===== src/rtl/proc_mem_loader.sv =====
// Host loader: toggle-handshaked software commands -> one-cycle imem/dmem strobes; optional PROC_MEM_LOADER_AUTOINC_EN address pointers.
// Latency toggle->seq_ack: NOP/rejected 2, writes 3, reads 3+RD_LATENCY cycles.
// Backpressure: a toggle seen while not IDLE stays pending and is taken on the return to IDLE.
module proc_mem_loader #(
  parameter int IMEM_ADDR_WIDTH = 9,
  parameter int DMEM_ADDR_WIDTH = 8,
  parameter int RD_LATENCY      = 2
) (
  input  logic                       clk,
  input  logic                       reset,
  input  logic [31:0]                sw_cmd,
  input  logic [31:0]                sw_addr,
  input  logic [31:0]                sw_data_lo,
  input  logic [31:0]                sw_data_hi,
  output logic                       imem_wr_en,
  output logic [IMEM_ADDR_WIDTH-1:0] imem_addr,
  output logic [31:0]                imem_wr_data,
  output logic                       dmem_wr_en,
  output logic                       dmem_rd_en,
  output logic [DMEM_ADDR_WIDTH-1:0] dmem_addr,
  output logic [63:0]                dmem_wr_data,
  input  logic [63:0]                dmem_rd_data,
  output logic                       proc_reset,
  output logic [31:0]                status,
  output logic [31:0]                rd_data_lo,
  output logic [31:0]                rd_data_hi
);

  typedef enum logic [1:0] {S_IDLE, S_ISSUE, S_WAIT_RD, S_DONE} state_t;

  localparam logic [1:0] OP_NOP     = 2'd0;
  localparam logic [1:0] OP_IMEM_WR = 2'd1;
  localparam logic [1:0] OP_DMEM_WR = 2'd2;
  localparam logic [1:0] OP_DMEM_RD = 2'd3;
  localparam logic [2:0] LAT_LAST   = 3'(RD_LATENCY - 1);

  state_t      state, state_nxt;
  logic        seq_seen, seq_ack, addr_err, busy;
  logic [15:0] cmd_cnt;
  logic [1:0]  op_q;
  logic        go_q;
  logic [2:0]  lat_cnt;

  logic [1:0]  op_in;
  logic        new_cmd, is_wr, skip, oor, issue_ok, use_ptr;
  logic        imem_oor, dmem_oor;
  logic [IMEM_ADDR_WIDTH-1:0] imem_eff;
  logic [DMEM_ADDR_WIDTH-1:0] dmem_eff;
  logic        unused_cmd;

  assign unused_cmd = ^{sw_cmd[30:9], sw_cmd[7:2]};

  assign op_in    = sw_cmd[1:0];
  assign new_cmd  = (state == S_IDLE) && (sw_cmd[31] != seq_seen);
  assign is_wr    = (op_in == OP_IMEM_WR) || (op_in == OP_DMEM_WR);
  // A running program (proc_reset low) must never be overwritten.
  assign skip     = (op_in == OP_NOP) || (is_wr && !proc_reset);
  assign imem_oor = |sw_addr[31:IMEM_ADDR_WIDTH];
  assign dmem_oor = |sw_addr[31:DMEM_ADDR_WIDTH];
  assign oor      = !use_ptr && ((op_in == OP_IMEM_WR) ? imem_oor : dmem_oor);
  assign issue_ok = !skip && !oor;

`ifdef PROC_MEM_LOADER_AUTOINC_EN
  logic [IMEM_ADDR_WIDTH-1:0] imem_ptr;
  logic [DMEM_ADDR_WIDTH-1:0] dmem_ptr;

  assign use_ptr  = sw_cmd[2];
  assign imem_eff = use_ptr ? imem_ptr : sw_addr[IMEM_ADDR_WIDTH-1:0];
  assign dmem_eff = use_ptr ? dmem_ptr : sw_addr[DMEM_ADDR_WIDTH-1:0];

  always_ff @(posedge clk) begin
    if (reset) begin
      imem_ptr <= '0;
      dmem_ptr <= '0;
    end else if (new_cmd && issue_ok) begin
      if (op_in == OP_IMEM_WR) imem_ptr <= imem_eff + IMEM_ADDR_WIDTH'(1);
      else                     dmem_ptr <= dmem_eff + DMEM_ADDR_WIDTH'(1);
    end
  end
`else
  assign use_ptr  = 1'b0;
  assign imem_eff = sw_addr[IMEM_ADDR_WIDTH-1:0];
  assign dmem_eff = sw_addr[DMEM_ADDR_WIDTH-1:0];
`endif

  always_ff @(posedge clk) begin
    if (reset) state <= S_IDLE;
    else       state <= state_nxt;
  end

  always_comb begin
    state_nxt  = state;
    imem_wr_en = 1'b0;
    dmem_wr_en = 1'b0;
    dmem_rd_en = 1'b0;
    busy       = 1'b0;
    unique case (state)
      S_IDLE:    if (new_cmd) state_nxt = skip ? S_DONE : S_ISSUE;
      S_ISSUE: begin
        busy       = 1'b1;
        // Strobes are masked by reset so an abort never reaches memory.
        imem_wr_en = go_q && (op_q == OP_IMEM_WR) && !reset;
        dmem_wr_en = go_q && (op_q == OP_DMEM_WR) && !reset;
        dmem_rd_en = go_q && (op_q == OP_DMEM_RD) && !reset;
        state_nxt  = (go_q && op_q == OP_DMEM_RD) ? S_WAIT_RD : S_DONE;
      end
      S_WAIT_RD: begin
        busy = 1'b1;
        if (lat_cnt == LAT_LAST) state_nxt = S_DONE;
      end
      S_DONE:    state_nxt = S_IDLE;
      default:   state_nxt = S_IDLE;
    endcase
  end

  always_ff @(posedge clk) begin
    proc_reset <= reset | sw_cmd[8];
    if (reset) begin
      seq_seen     <= sw_cmd[31];
      seq_ack      <= 1'b0;
      addr_err     <= 1'b0;
      cmd_cnt      <= '0;
      op_q         <= OP_NOP;
      go_q         <= 1'b0;
      lat_cnt      <= '0;
      imem_addr    <= '0;
      imem_wr_data <= '0;
      dmem_addr    <= '0;
      dmem_wr_data <= '0;
      rd_data_lo   <= '0;
      rd_data_hi   <= '0;
    end else begin
      if (new_cmd) begin
        seq_seen <= sw_cmd[31];
        op_q     <= op_in;
        go_q     <= issue_ok;
        if (!skip) addr_err <= oor;
        if (op_in == OP_IMEM_WR) begin
          imem_addr    <= imem_eff;
          imem_wr_data <= sw_data_lo;
        end else if (op_in != OP_NOP) begin
          dmem_addr    <= dmem_eff;
          dmem_wr_data <= {sw_data_hi, sw_data_lo};
        end
      end
      if (state == S_ISSUE)        lat_cnt <= '0;
      else if (state == S_WAIT_RD) lat_cnt <= lat_cnt + 3'd1;
      if (state == S_WAIT_RD && lat_cnt == LAT_LAST) begin
        rd_data_hi <= dmem_rd_data[63:32];
        rd_data_lo <= dmem_rd_data[31:0];
      end
      if (state == S_DONE) begin
        seq_ack <= seq_seen;
        cmd_cnt <= cmd_cnt + 16'd1;
      end
    end
  end

  assign status = {seq_ack, busy, addr_err, proc_reset, 12'h000, cmd_cnt};

endmodule

===== config.mk =====
export PLATFORM = ihp-sg13g2
export DESIGN_NAME = proc_mem_loader
export DESIGN_NICKNAME = d
export VERILOG_FILES = /design/src/rtl/proc_mem_loader.sv
export SDC_FILE = /design/constraint.sdc
export NUM_CORES = 1
export LEC_CHECK = 0
export BUFFER_PORTS_ARGS = -buffer_cell sg13g2_buf_4
export CORE_ASPECT_RATIO = 1.2
export CORE_MARGIN = 17
export CORE_UTILIZATION = 50
export DETAILED_ROUTE_END_ITERATION = 10
export PLACE_DENSITY = 0.83
export SLEW_MARGIN = 20
export SYNTH_ARGS = -nofsm -noshare
export SYNTH_HDL_FRONTEND = slang
export SYNTH_SLANG_ARGS = --single-unit

===== constraint.sdc =====
create_clock -name clk -period 1.5 [get_ports clk]
set_clock_uncertainty 0.1 [all_clocks]
set_input_delay 0.075 -clock clk [delete_from_list [all_inputs] [get_ports clk]]
set_output_delay 0.075 -clock clk [all_outputs]
set_load 0.02 [all_outputs]

---- After elaboration in Yosys (flattened, before gate mapping) ----
Cells that the tools add are included.
word-level totals
  flip-flop bits (word level) ............. 205
  input bits .............................. 194
  output and inout port bits .............. 213
  logic and storage cells ................. 72
operators by class
  add/subtract/negate cells ............... 2
  equality and inequality tests ........... 12
  mux-type cells .......................... 12
  bitwise operators ....................... 3
  reduce and logical (&&, ||, !) cells .... 28
operators by type and width
  cell                                            number
  OR reduction 24 bit                             1
  OR reduction 23 bit                             1
  adder 16 x 1 -> 16 bit (second input constant)  1
  == test 2 bit (second input constant)           5
  logical AND 1 bit                               10
  two-way mux 1 bit                               8
  one-hot mux 2 bit (4 select lines)              1
  == test 2 x 1 -> 1 bit (second input constant)  3
  two-way mux 2 bit                               3
  AND reduction 2 bit                             3
  logical NOT 1 bit                               4
  logical NOT 2 bit                               2
  != test 2 bit (second input constant)           2
  nonzero test 2 bit                              2
  OR reduction 2 bit                              2
  adder 3 x 1 -> 3 bit (second input constant)    1
  == test 3 x 1 -> 1 bit (second input constant)  1
  AND reduction 3 bit                             1
  logical OR 1 bit                                2
  NOT 1 bit                                       2
  != test 1 bit                                   1
  OR 1 bit                                        1

---- Logic depth before layout (Yosys ltp) ----
Gate-level depths: netlist (run 1).
  word-level depth ........................ 7
  mapped depth ............................ 8
  depth with buffers taken out ............ 4

---- Worst setup path after synthesis (run 1) ----
OpenSTA, ideal clock, no wires.
  kind .................................... reg-to-reg
  start point ............................. reg cmd_cnt[0]
  end point ............................... reg cmd_cnt[12]
  setup time .............................. 0.122 ns
  arrival ................................. 1.003 ns
  required time ........................... 1.278 ns
  setup slack ............................. 0.275 ns
  cell stages (with the launch flop) ...... 7
  path buffers ............................ 2
  period minus slack after synthesis ...... 1.225 ns
  path through ............................ dfrbpq_1 -> and4_1 -> buf_4 -> nand3_1 -> buf_4 -> nor3_1 -> mux2_1
between the ends
  longest elaborated chain between the ends .. 1
RTL lines
  what                    RTL line  text
  from (decl)             39        logic [15:0] cmd_cnt;
  from (signal assigned)  154       cmd_cnt <= cmd_cnt + 16'd1;
  adder 16 x 1 -> 16 bit  154
Every way passes these cells.
A chain may end at the register's enable or synchronous reset.

---- Worst setup path after layout (run 1) ----
  start point ............................. reg state[1]
  end point ............................... out imem_wr_en
between the ends
  longest elaborated chain between the ends .. 2
RTL lines
  what                    RTL line  text
  from (decl)             37        state_t state, state_nxt;
  from (signal assigned)  88        else state <= state_nxt;
  == test 2 x 1 -> 1 bit  97        unique case (state)
  two-way mux 1 bit       97
  to (decl)               15        output logic imem_wr_en,
Every way passes these cells.

==> qor.yml, run 1 <==
run_status:
  status: "finished clean"
layout:
  nFillCells: 1059
  utilization_pct: 83.5
  syn2layout_area_growth_pct: 63.7
  diodes: 0
  nets: 1941
  drive_gt1_share_pct: 25.4
timing:
  period_share_pct: 95.5
  tightest_slew_ns: 0.369
  slew_viol_final: 0
  final-hold-violation-count: 0
  fin_crit_ns: 1.43
  setup_slack_ns: 0.0674
  drv_fanout: 0
  hold_ws_ns: 0.0323
  setup_tns_ns: 0
  maxSlewHeadroom_pct: 85.3
  fmax_mhz: 698
  setup-violations-final: 0
worst_setup_path:
  rrSetupSlack_ns: 0.09
  worstSetupPathType: "reg2out"
  crit_path_end_kind: "primary output"
  cpPeakStageDelay_ns: 0.20
  crit_chain: "buf_2, buf_2, inv_1, nand4_1, buf_2, nor3_1, buf_4"
  crit_top_cell: "buf_2"
  crit_path_max_fanout: 7
  crit_cells: 7
  rr_endpoint: "rd_data_lo[5]"
  path_buf_inv: 5
  cp_data_required_time_ns: 1.32
  r2r-start: "state[0]"
  crit_family: "buffers and inverters"
  worstRegToRegCells: 7
  arrival_ns: 1.26
  crit_path_top_delay_cell: "dfrbpq_2"
  worstSetupStartpointType: "flip-flop"
drt:
  dr_wl_metal3_um: 19300
  routedWlPerCell_um: 30.3
  drtIter0Drc: 893
  metal2_length_um: 29700
  routed-wl-metal4_um: 3990
  first_pass_iters: 5
  ant_nets: 0
  drcViolationCount: 0
  wirelength_um: 52900
  vias: 9923
  viasPerCell: 5.68
logic_synthesis:
  yosysTopAreaCell: "dfrbpq_1"
  syn_area_mm2: 0.0167
  synth_top_area_share_pct: 60.3
  syn_area_per_cell_um2: 17.3
  synthCells: 962
  synth.top_cells.by_area: "dfrbpq_1, nand2_1, a21oi_1"
  yosysWarnings: 1
  synth_seq_cells: 205
  yosysMostFrequentCell: "nand2_1"
  ys_seq_area_share_pct: 60.3
  synthTopCellsByCount: "nand2_1, dfrbpq_1, a21oi_1, buf_1, buf_4"
  post_synth_num_cell_types: 32
  synthFlopType: "dfrbpq_1"
global_routing:
  grt_overflow: 0
  grt_antenna_before_repair: 0
  grtUsagemetal4_pct: 1.20
  grt_pass1_vias: 9592
  grt_pass1_wl_um: 77200
  grtUsagemetal3_pct: 18.3
  grtUsagemetal2_pct: 41.5
  grtUsageTotal_pct: 14.6
  grt_max_degree: 9
  grt.busiest_layer: "Metal2"
place:
  place_congestion: 0.572
  preCtsSetupSlack_ns: 0.0836
  port_buffers: 366
  dp_hpwl_um: 34800
worst_hold_path:
  whs_path_depth: 5
  min_path_type: "in2reg"
  min_to: "go_q"
  min_from: "sw_addr[22]"
flow_run:
  drv_cap: 0
power_and_ir_drop:
  total_power_w: 0.0148
  powerDensity_mw_per_mm2: 543
  p_leak_nw: 625
  vdd_drop_max_uv: 13600
clocking:
  clk_pin_slew_ns: 0.03
  clock_latency_ns: 0.30
  htreeDepth: 2
  cts_tree: "done"
  clockBufferDepth: 3
  cts_sinks: 205
  cts_root_buffer: "buf_8"
  numCtsBuffers: 31
floorplanning:
  die-height_um: 234
  core_area_mm2: 0.0326
  initial_utilization_pct: 51.0
  tapCellCount: 0
  die_area_mm2: 0.0469
  io_pins: 407
  row_count: 52
  die-width_um: 201
[worst min-delay path, stage by stage]
cell     delay [ns]
buf_4          0.07
or4_1          0.09
a21oi_1        0.04
nand4_1        0.06
a21oi_1        0.06
[final cells by class]
class	count	area [um2]	share of cell area, %
Inverter	8	43.5	0.160
Clock buffer	34	1410	5.18
Sequential cell	205	10000	36.9
Timing Repair Buffer	624	8640	31.7
Multi-Input combinational cell	660	5540	20.3
Tie cell	217	1570	5.78
[cells by family (layout without fill, tap and decap cells)]
logic type	Yosys count	count (layout)	synth area share [%]
xor+xnor	13	13	1.13
buf+inv	95	666	6.50
other cells	2	217	0.0872
compound gates	200	200	10.9
simple gates	443	443	20.6
flops	205	205	60.3
mux	4	4	0.436
[worst max path at each step]
stage	start	end	slack, ns
after floorplan	cmd_cnt[0]	cmd_cnt[12]	0.28
after global placement	seq_seen	dmem_wr_data[60]	0.15
after detailed placement	seq_seen	dmem_wr_data[62]	0.08
after CTS	state[1]	dmem_wr_en	0.01
after global routing	state[1]	imem_wr_en	-0.006
final	state[1]	imem_wr_en	0.07
[cells in the final DEF, fill, tap and decap left out, types with 2 or more instances in the layout]
| cell type | Yosys | layout |
|---|---|---|
| buf_16 | 0 | 28 |
| nand4_1 | 9 | 9 |
| nand2_1 | 369 | 368 |
| buf_2 | 8 | 25 |
| tielo | 1 | 12 |
| nand2b_1 | 2 | 2 |
| dfrbpq_1 | 205 | 204 |
| nor3_2 | 1 | 4 |
| xor2_1 | 10 | 10 |
| or4_1 | 2 | 2 |
| buf_1 | 41 | 81 |
| dlygate4sd3_1 | 0 | 144 |
| xnor2_1 | 3 | 3 |
| or3_1 | 3 | 3 |
| nor2_1 | 19 | 19 |
| nand3_1 | 10 | 10 |
| and4_1 | 3 | 3 |
| nor2b_1 | 4 | 4 |
| o21ai_1 | 9 | 9 |
| nand2_2 | 1 | 2 |
| buf_8 | 13 | 11 |
| a21oi_1 | 189 | 188 |
| nor3_1 | 8 | 5 |
| inv_1 | 8 | 8 |
| or2_1 | 2 | 2 |
| nor4_1 | 5 | 5 |
| mux2_1 | 4 | 4 |
| nor4_2 | 3 | 3 |
| tiehi | 1 | 205 |
| buf_4 | 25 | 369 |
[through the flow]
stage | instance area, um2 | instances
2_1_floorplan | 18200 | 1177
3_3_place_gp | 23400 | 1566
3_5_place_dp | 23400 | 1566
4_1_cts | 27200 | 1744
5_1_grt | 27300 | 1748
6_report | 27300 | 1748
[layer usage]
metal	part of all wire, %	vias to the layer above
Metal4	7.5	2
Metal5	0.013	-
Metal2	56	4744
Metal3	36	515
Metal1	-	4662
[what timing repair did]
action / in CTS / in global routing
pin swaps: 2 / 1
setup buffers: 0 / 4
hold buffers: 144 / 0
hold endpoints to repair: 189 / 0
resized for setup: 1 / 11
endpoints found under the setup margin: 3 / 30
[where the power goes]
part           internal [W]  switching, W
clock               0.00299       0.00168
sequential          0.00788      0.000160
combinational       0.00101       0.00108
total                0.0119       0.00292
[flip-flops by register name, summed over array words and instances, names as in the netlist]
signal,count
proc_reset,1
addr_err,1
state,2
dmem_wr_data,64
op_q,2
dmem_addr,8
seq_ack,1
lat_cnt,3
rd_data_lo,32
rd_data_hi,32
imem_wr_data,32
imem_addr,9
seq_seen,1
go_q,1
cmd_cnt,16
Power figures use the tool's default switching activity.
==> run 2, diff against run 1 <==
--- a/config.mk
+++ b/config.mk
@@ -10,6 +10,7 @@
 export CORE_MARGIN = 17
 export CORE_UTILIZATION = 50
 export DETAILED_ROUTE_END_ITERATION = 10
+export MAX_ROUTING_LAYER = Metal4
 export PLACE_DENSITY = 0.83
 export SLEW_MARGIN = 20
 export SYNTH_ARGS = -nofsm -noshare
==> run 2 against run 1 <==
  * Flip-flop and latch count is the same
  * Combinational power is essentially flat
  * Clock-buffer cell count is the same
  * First-iteration DRC count shrank 0.78%
  * Design area is essentially flat
  * Register-to-register slack is essentially flat
  * Non-clock buffer count is the same
  * Worst setup slack lost 0.0028 ns
  * Worst hold slack gained 0.00071 ns
  * Maximum frequency shrank 0.19%
  * Via count shrank 0.48%
==> qor.yml, run 2 (synthesis results as in run 1) <==
global_routing:
  grtUsagemetal2_pct: 41.5
  grt_antenna_before_repair: 0
  grt_pass1_wl_um: 77500
  grt_overflow: 0
  grt_max_degree: 9
  grtUsageTotal_pct: 20.2
  grt.busiest_layer: "Metal2"
  grt_pass1_vias: 9639
  grtUsagemetal3_pct: 18.3
  grtUsagemetal4_pct: 1.35
clocking:
  htreeDepth: 2
  cts_sinks: 205
  clk_pin_slew_ns: 0.03
  numCtsBuffers: 31
  clockBufferDepth: 3
  cts_tree: "done"
  cts_root_buffer: "buf_8"
  clock_latency_ns: 0.30
power_and_ir_drop:
  powerDensity_mw_per_mm2: 543
  p_leak_nw: 625
  vdd_drop_max_uv: 13600
flow_run:
  drv_cap: 0
worst_hold_path:
  min_path_type: "in2reg"
drt:
  viasPerCell: 5.65
  dr_wl_metal3_um: 19400
  drcViolationCount: 0
  metal2_length_um: 29200
  ant_nets: 0
  wirelength_um: 52900
  routedWlPerCell_um: 30.3
  drtIter0Drc: 886
  first_pass_iters: 5
  vias: 9875
  routed-wl-metal4_um: 4370
floorplanning:
  tapCellCount: 0
  core_area_mm2: 0.0326
  die-width_um: 201
  die_area_mm2: 0.0469
  io_pins: 407
  die-height_um: 234
  row_count: 52
  initial_utilization_pct: 51.0
timing:
  fmax_mhz: 697
  final-hold-violation-count: 0
  slew_viol_final: 0
  tightest_slew_ns: 0.358
  hold_ws_ns: 0.0330
  fin_crit_ns: 1.44
  drv_fanout: 0
  setup_slack_ns: 0.0646
  setup-violations-final: 0
  maxSlewHeadroom_pct: 85.7
  period_share_pct: 95.7
place:
  preCtsSetupSlack_ns: 0.0836
  place_area_mm2: 0.0234
  place_congestion: 0.721
  port_buffers: 366
  dp_hpwl_um: 34800
worst_setup_path:
  rrSetupSlack_ns: 0.08
  crit_cells: 7
  crit_start: "sw_cmd[31]"
  crit_chain: "dlygate4sd3_1, buf_4, xnor2_1, nor3_2, buf_2, nand2_1, a21oi_1"
  crit_family: "buffers and inverters"
  arrival_ns: 1.49
  cpPeakStageDelay_ns: 0.38
  cp_data_required_time_ns: 1.55
  rr_endpoint: "imem_addr[6]"
  worstRegToRegCells: 5
  r2r-start: "seq_seen"
  crit_path_top_delay_cell: "dlygate4sd3_1"
  worstSetupStartpointType: "input port"
  path_buf_inv: 3
  crit_path_end: "imem_addr[6]"
  worstSetupPathType: "in2reg"
  crit_path_end_kind: "flip-flop"
  crit_path_max_fanout: 8
layout:
  syn2layout_area_growth_pct: 63.7
  most-common-layout-cells: "buf_4, nand2_1, tiehi"
  drive_gt1_share_pct: 25.3
  diodes: 0
  nets: 1941
  largest_reg_flops: 64
  final_common_cell: "buf_4"
  design_area_mm2: 0.0273
  regMostFlops: "dmem_wr_data"
  utilization_pct: 83.5
run_status:
  status: "finished clean"
[run 2: changes by cell type in the layout (fill, tap and decap cells not counted)]
cell and change:
buf_1 +1, buf_2 -1
[run 2: final cells by class]
| type | instances | area, um2 |
|---|---|---|
| Multi-Input combinational cell | 660 | 5540 |
| Timing Repair Buffer | 624 | 8640 |
| Tie cell | 217 | 1570 |
| Fill cell | 1059 | 5390 |
| Sequential cell | 205 | 10000 |
| Clock buffer | 34 | 1410 |
| Inverter | 8 | 43.5 |
[run 2: repair_timing]
action                     4_1_cts  5_1_grt
pin swaps                        2        1
resized for setup                1       10
hold endpoints to repair       189        0
hold buffers                   144        0
setup buffers                    0        4
setup endpoints to repair        3       31
[run 2: metrics by stage]
stage | setup TNS, ns | total power (W) | instances
global route | -0.00611 | 0.0151 | 1748
floorplan | 0 | 0.00900 | 1177
global placement | 0 | 0.00977 | 1566
detailed placement | 0 | 0.00982 | 1566
finish | 0 | 0.0148 | 1748
CTS | 0 | 0.0146 | 1744
[run 2: where the power goes]
group	switching, W	internal (W)	total, W
sequential	0.000159	0.00788	0.00804
clock	0.00168	0.00299	0.00467
combinational	0.00108	0.00101	0.00210
[run 2: worst min-delay path by stage]
stage	start	to	cells after the start
2_1_floorplan	sw_addr[8]	imem_addr[8]	2
3_3_place_gp	dmem_rd_data[16]	rd_data_lo[16]	3
3_5_place_dp	dmem_rd_data[16]	rd_data_lo[16]	3
4_1_cts	sw_addr[22]	go_q	5
5_1_grt	sw_addr[16]	go_q	5
6_report	sw_addr[22]	go_q	5
[run 2: layer usage]
metal	share of wire, %	up-vias
Metal1	-	4665
Metal3	37	501
Metal2	55	4709
Metal4	8.3	0
Metal5	0	-
[run 2: worst min-delay path: stages]
cell     delay (ns)
buf_4          0.07
or4_1          0.09
a21oi_1        0.04
nand4_1        0.06
a21oi_1        0.07
==> run 3, diff against run 2 <==
--- a/config.mk
+++ b/config.mk
@@ -10,9 +10,10 @@
 export CORE_MARGIN = 17
 export CORE_UTILIZATION = 50
 export DETAILED_ROUTE_END_ITERATION = 10
+export HOLD_SLACK_MARGIN = 0.06
 export MAX_ROUTING_LAYER = Metal4
 export PLACE_DENSITY = 0.83
-export SLEW_MARGIN = 20
+export SLEW_MARGIN = 30
 export SYNTH_ARGS = -nofsm -noshare
 export SYNTH_HDL_FRONTEND = slang
 export SYNTH_SLANG_ARGS = --single-unit
==> run 3 against run 2 <==
  * Worst hold slack gained 0.037 ns
  * Sequential power hardly changed
  * Die area unchanged
  * Design area increased by 0.59%
  * Maximum frequency decreased by 3.5%
  * Combinational power about the same
  * Cell count rose by 0.51%
  * Clock power hardly changed
  * First-iteration DRC count grew 2.8%
  * Critical path type unchanged
  * Flip-flop and latch count is the same
  * Wire length increased by 1.5%
==> qor.yml, run 3 (synthesis results as in run 1) <==
run_status:
  status: "finished clean"
clocking:
  clockBufferDepth: 3
  clk_pin_slew_ns: 0.03
  clock_latency_ns: 0.30
  cts_root_buffer: "buf_8"
  cts_sinks: 205
  cts_tree: "done"
  htreeDepth: 2
  numCtsBuffers: 31
global_routing:
  grt_max_degree: 9
  grt_overflow: 0
  grt_antenna_before_repair: 0
  grt_pass1_wl_um: 78500
  grtUsageTotal_pct: 20.5
  grt_pass1_vias: 9769
timing:
  period_share_pct: 99.2
  fin_crit_ns: 1.49
  drv_fanout: 0
  tightest_slew_ns: 0.373
  setup-violations-final: 0
  slew_viol_final: 0
  maxSlewHeadroom_pct: 85.1
  final-hold-violation-count: 0
  fmax_mhz: 672
worst_setup_path:
  arrival_ns: 1.57
  worstSetupStartpointType: "input port"
  worstSetupPathType: "in2reg"
  cp_data_required_time_ns: 1.59
  crit_path_end_kind: "flip-flop"
  crit_path_max_fanout: 2
power_and_ir_drop:
  vdd_drop_max_uv: 13600
  powerDensity_mw_per_mm2: 540
  p_leak_nw: 620
  total_power_w: 0.0148
layout:
  drive_gt1_share_pct: 25.3
  most-common-layout-cells: "buf_4, nand2_1, tiehi"
  final_cells: 1757
  final_common_cell: "buf_4"
  utilization_pct: 84.0
  syn2layout_area_growth_pct: 64.6
  diodes: 0
  nets: 1950
  regMostFlops: "dmem_wr_data"
  largest_reg_flops: 64
drt:
  drtIter0Drc: 911
  viasPerCell: 5.68
  routedWlPerCell_um: 30.6
  first_pass_iters: 5
  ant_nets: 0
  vias: 9986
  wirelength_um: 53700
  drcViolationCount: 0
floorplanning:
  die-width_um: 201
  die_area_mm2: 0.0469
  tapCellCount: 0
  row_count: 52
  io_pins: 407
  core_area_mm2: 0.0326
  initial_utilization_pct: 51.0
  die-height_um: 234
flow_run:
  drv_cap: 0
worst_hold_path:
  min_path_type: "in2reg"
place:
  post-place-cells: 1566
  dp_hpwl_um: 34800
  port_buffers: 366
  place_congestion: 0.721
-- run 3: path summary, 6_finish.rpt --
kind | from | end | slack (ns) | depth (start not counted)
hold reg to reg | dmem_addr[7] | dmem_addr[7] | 0.20 | 2
setup reg to reg | seq_seen | imem_addr[6] | 0.07 | 5
setup / recovery | sw_addr[13] | addr_err | 0.01 | 7
hold / removal | sw_addr[23] | go_q | 0.07 | 5
-- run 3: repair_timing --
action,CTS,global route
pin swaps,2,1
setup buffers,0,4
resized for setup,1,11
hold buffers,154,0
setup endpoints to repair,3,38
hold endpoints to repair,189,0
cloned,0,0
-- run 3: report_power, final --
group	total [W]	internal, W	switching [W]
Clock	0.00466	0.00299	0.00167
Sequential	0.00804	0.00788	0.000162
Combinational	0.00212	0.00102	0.00110
-- run 3: final cells by class --
cell class / instances / area, um2
sequential: 205 / 10000
timing repair buffer: 633 / 8790
multi-input combinational: 660 / 5550
fill: 1043 / 5230
tie: 217 / 1570
clock buffer: 34 / 1410
inverter: 8 / 43.5
-- run 3: worst max-delay path: stages --
cell           delay, ns
dlygate4sd3_1       0.37
buf_4               0.08
nor4_1              0.15
dlygate4sd3_1       0.43
and4_1              0.18
nand4_1             0.17
nor2b_1             0.12
-- run 3: metrics by stage --
step / hold slack, ns / setup slack (ns) / cell area (um2) / setup TNS, ns
after detailed placement: 0.149 / 0.0836 / 23400 / 0
final: 0.0700 / 0.0123 / 27400 / 0
after CTS: 0.199 / 0.0142 / 27300 / 0
after global placement: 0.143 / 0.148 / 23400 / 0
after global routing: 0.0908 / -0.0160 / 27400 / -0.0238
after floorplan: 0.0739 / 0.275 / 18200 / 0
-- run 3: layer usage --
metal   GRT usage (%)  vias up  routed length (um)
Metal1              -     4682                   -
Metal5              -        -                   0
Metal3           18.4      496               19500
Metal4           1.45        0                4380
Metal2           42.1     4808               29900
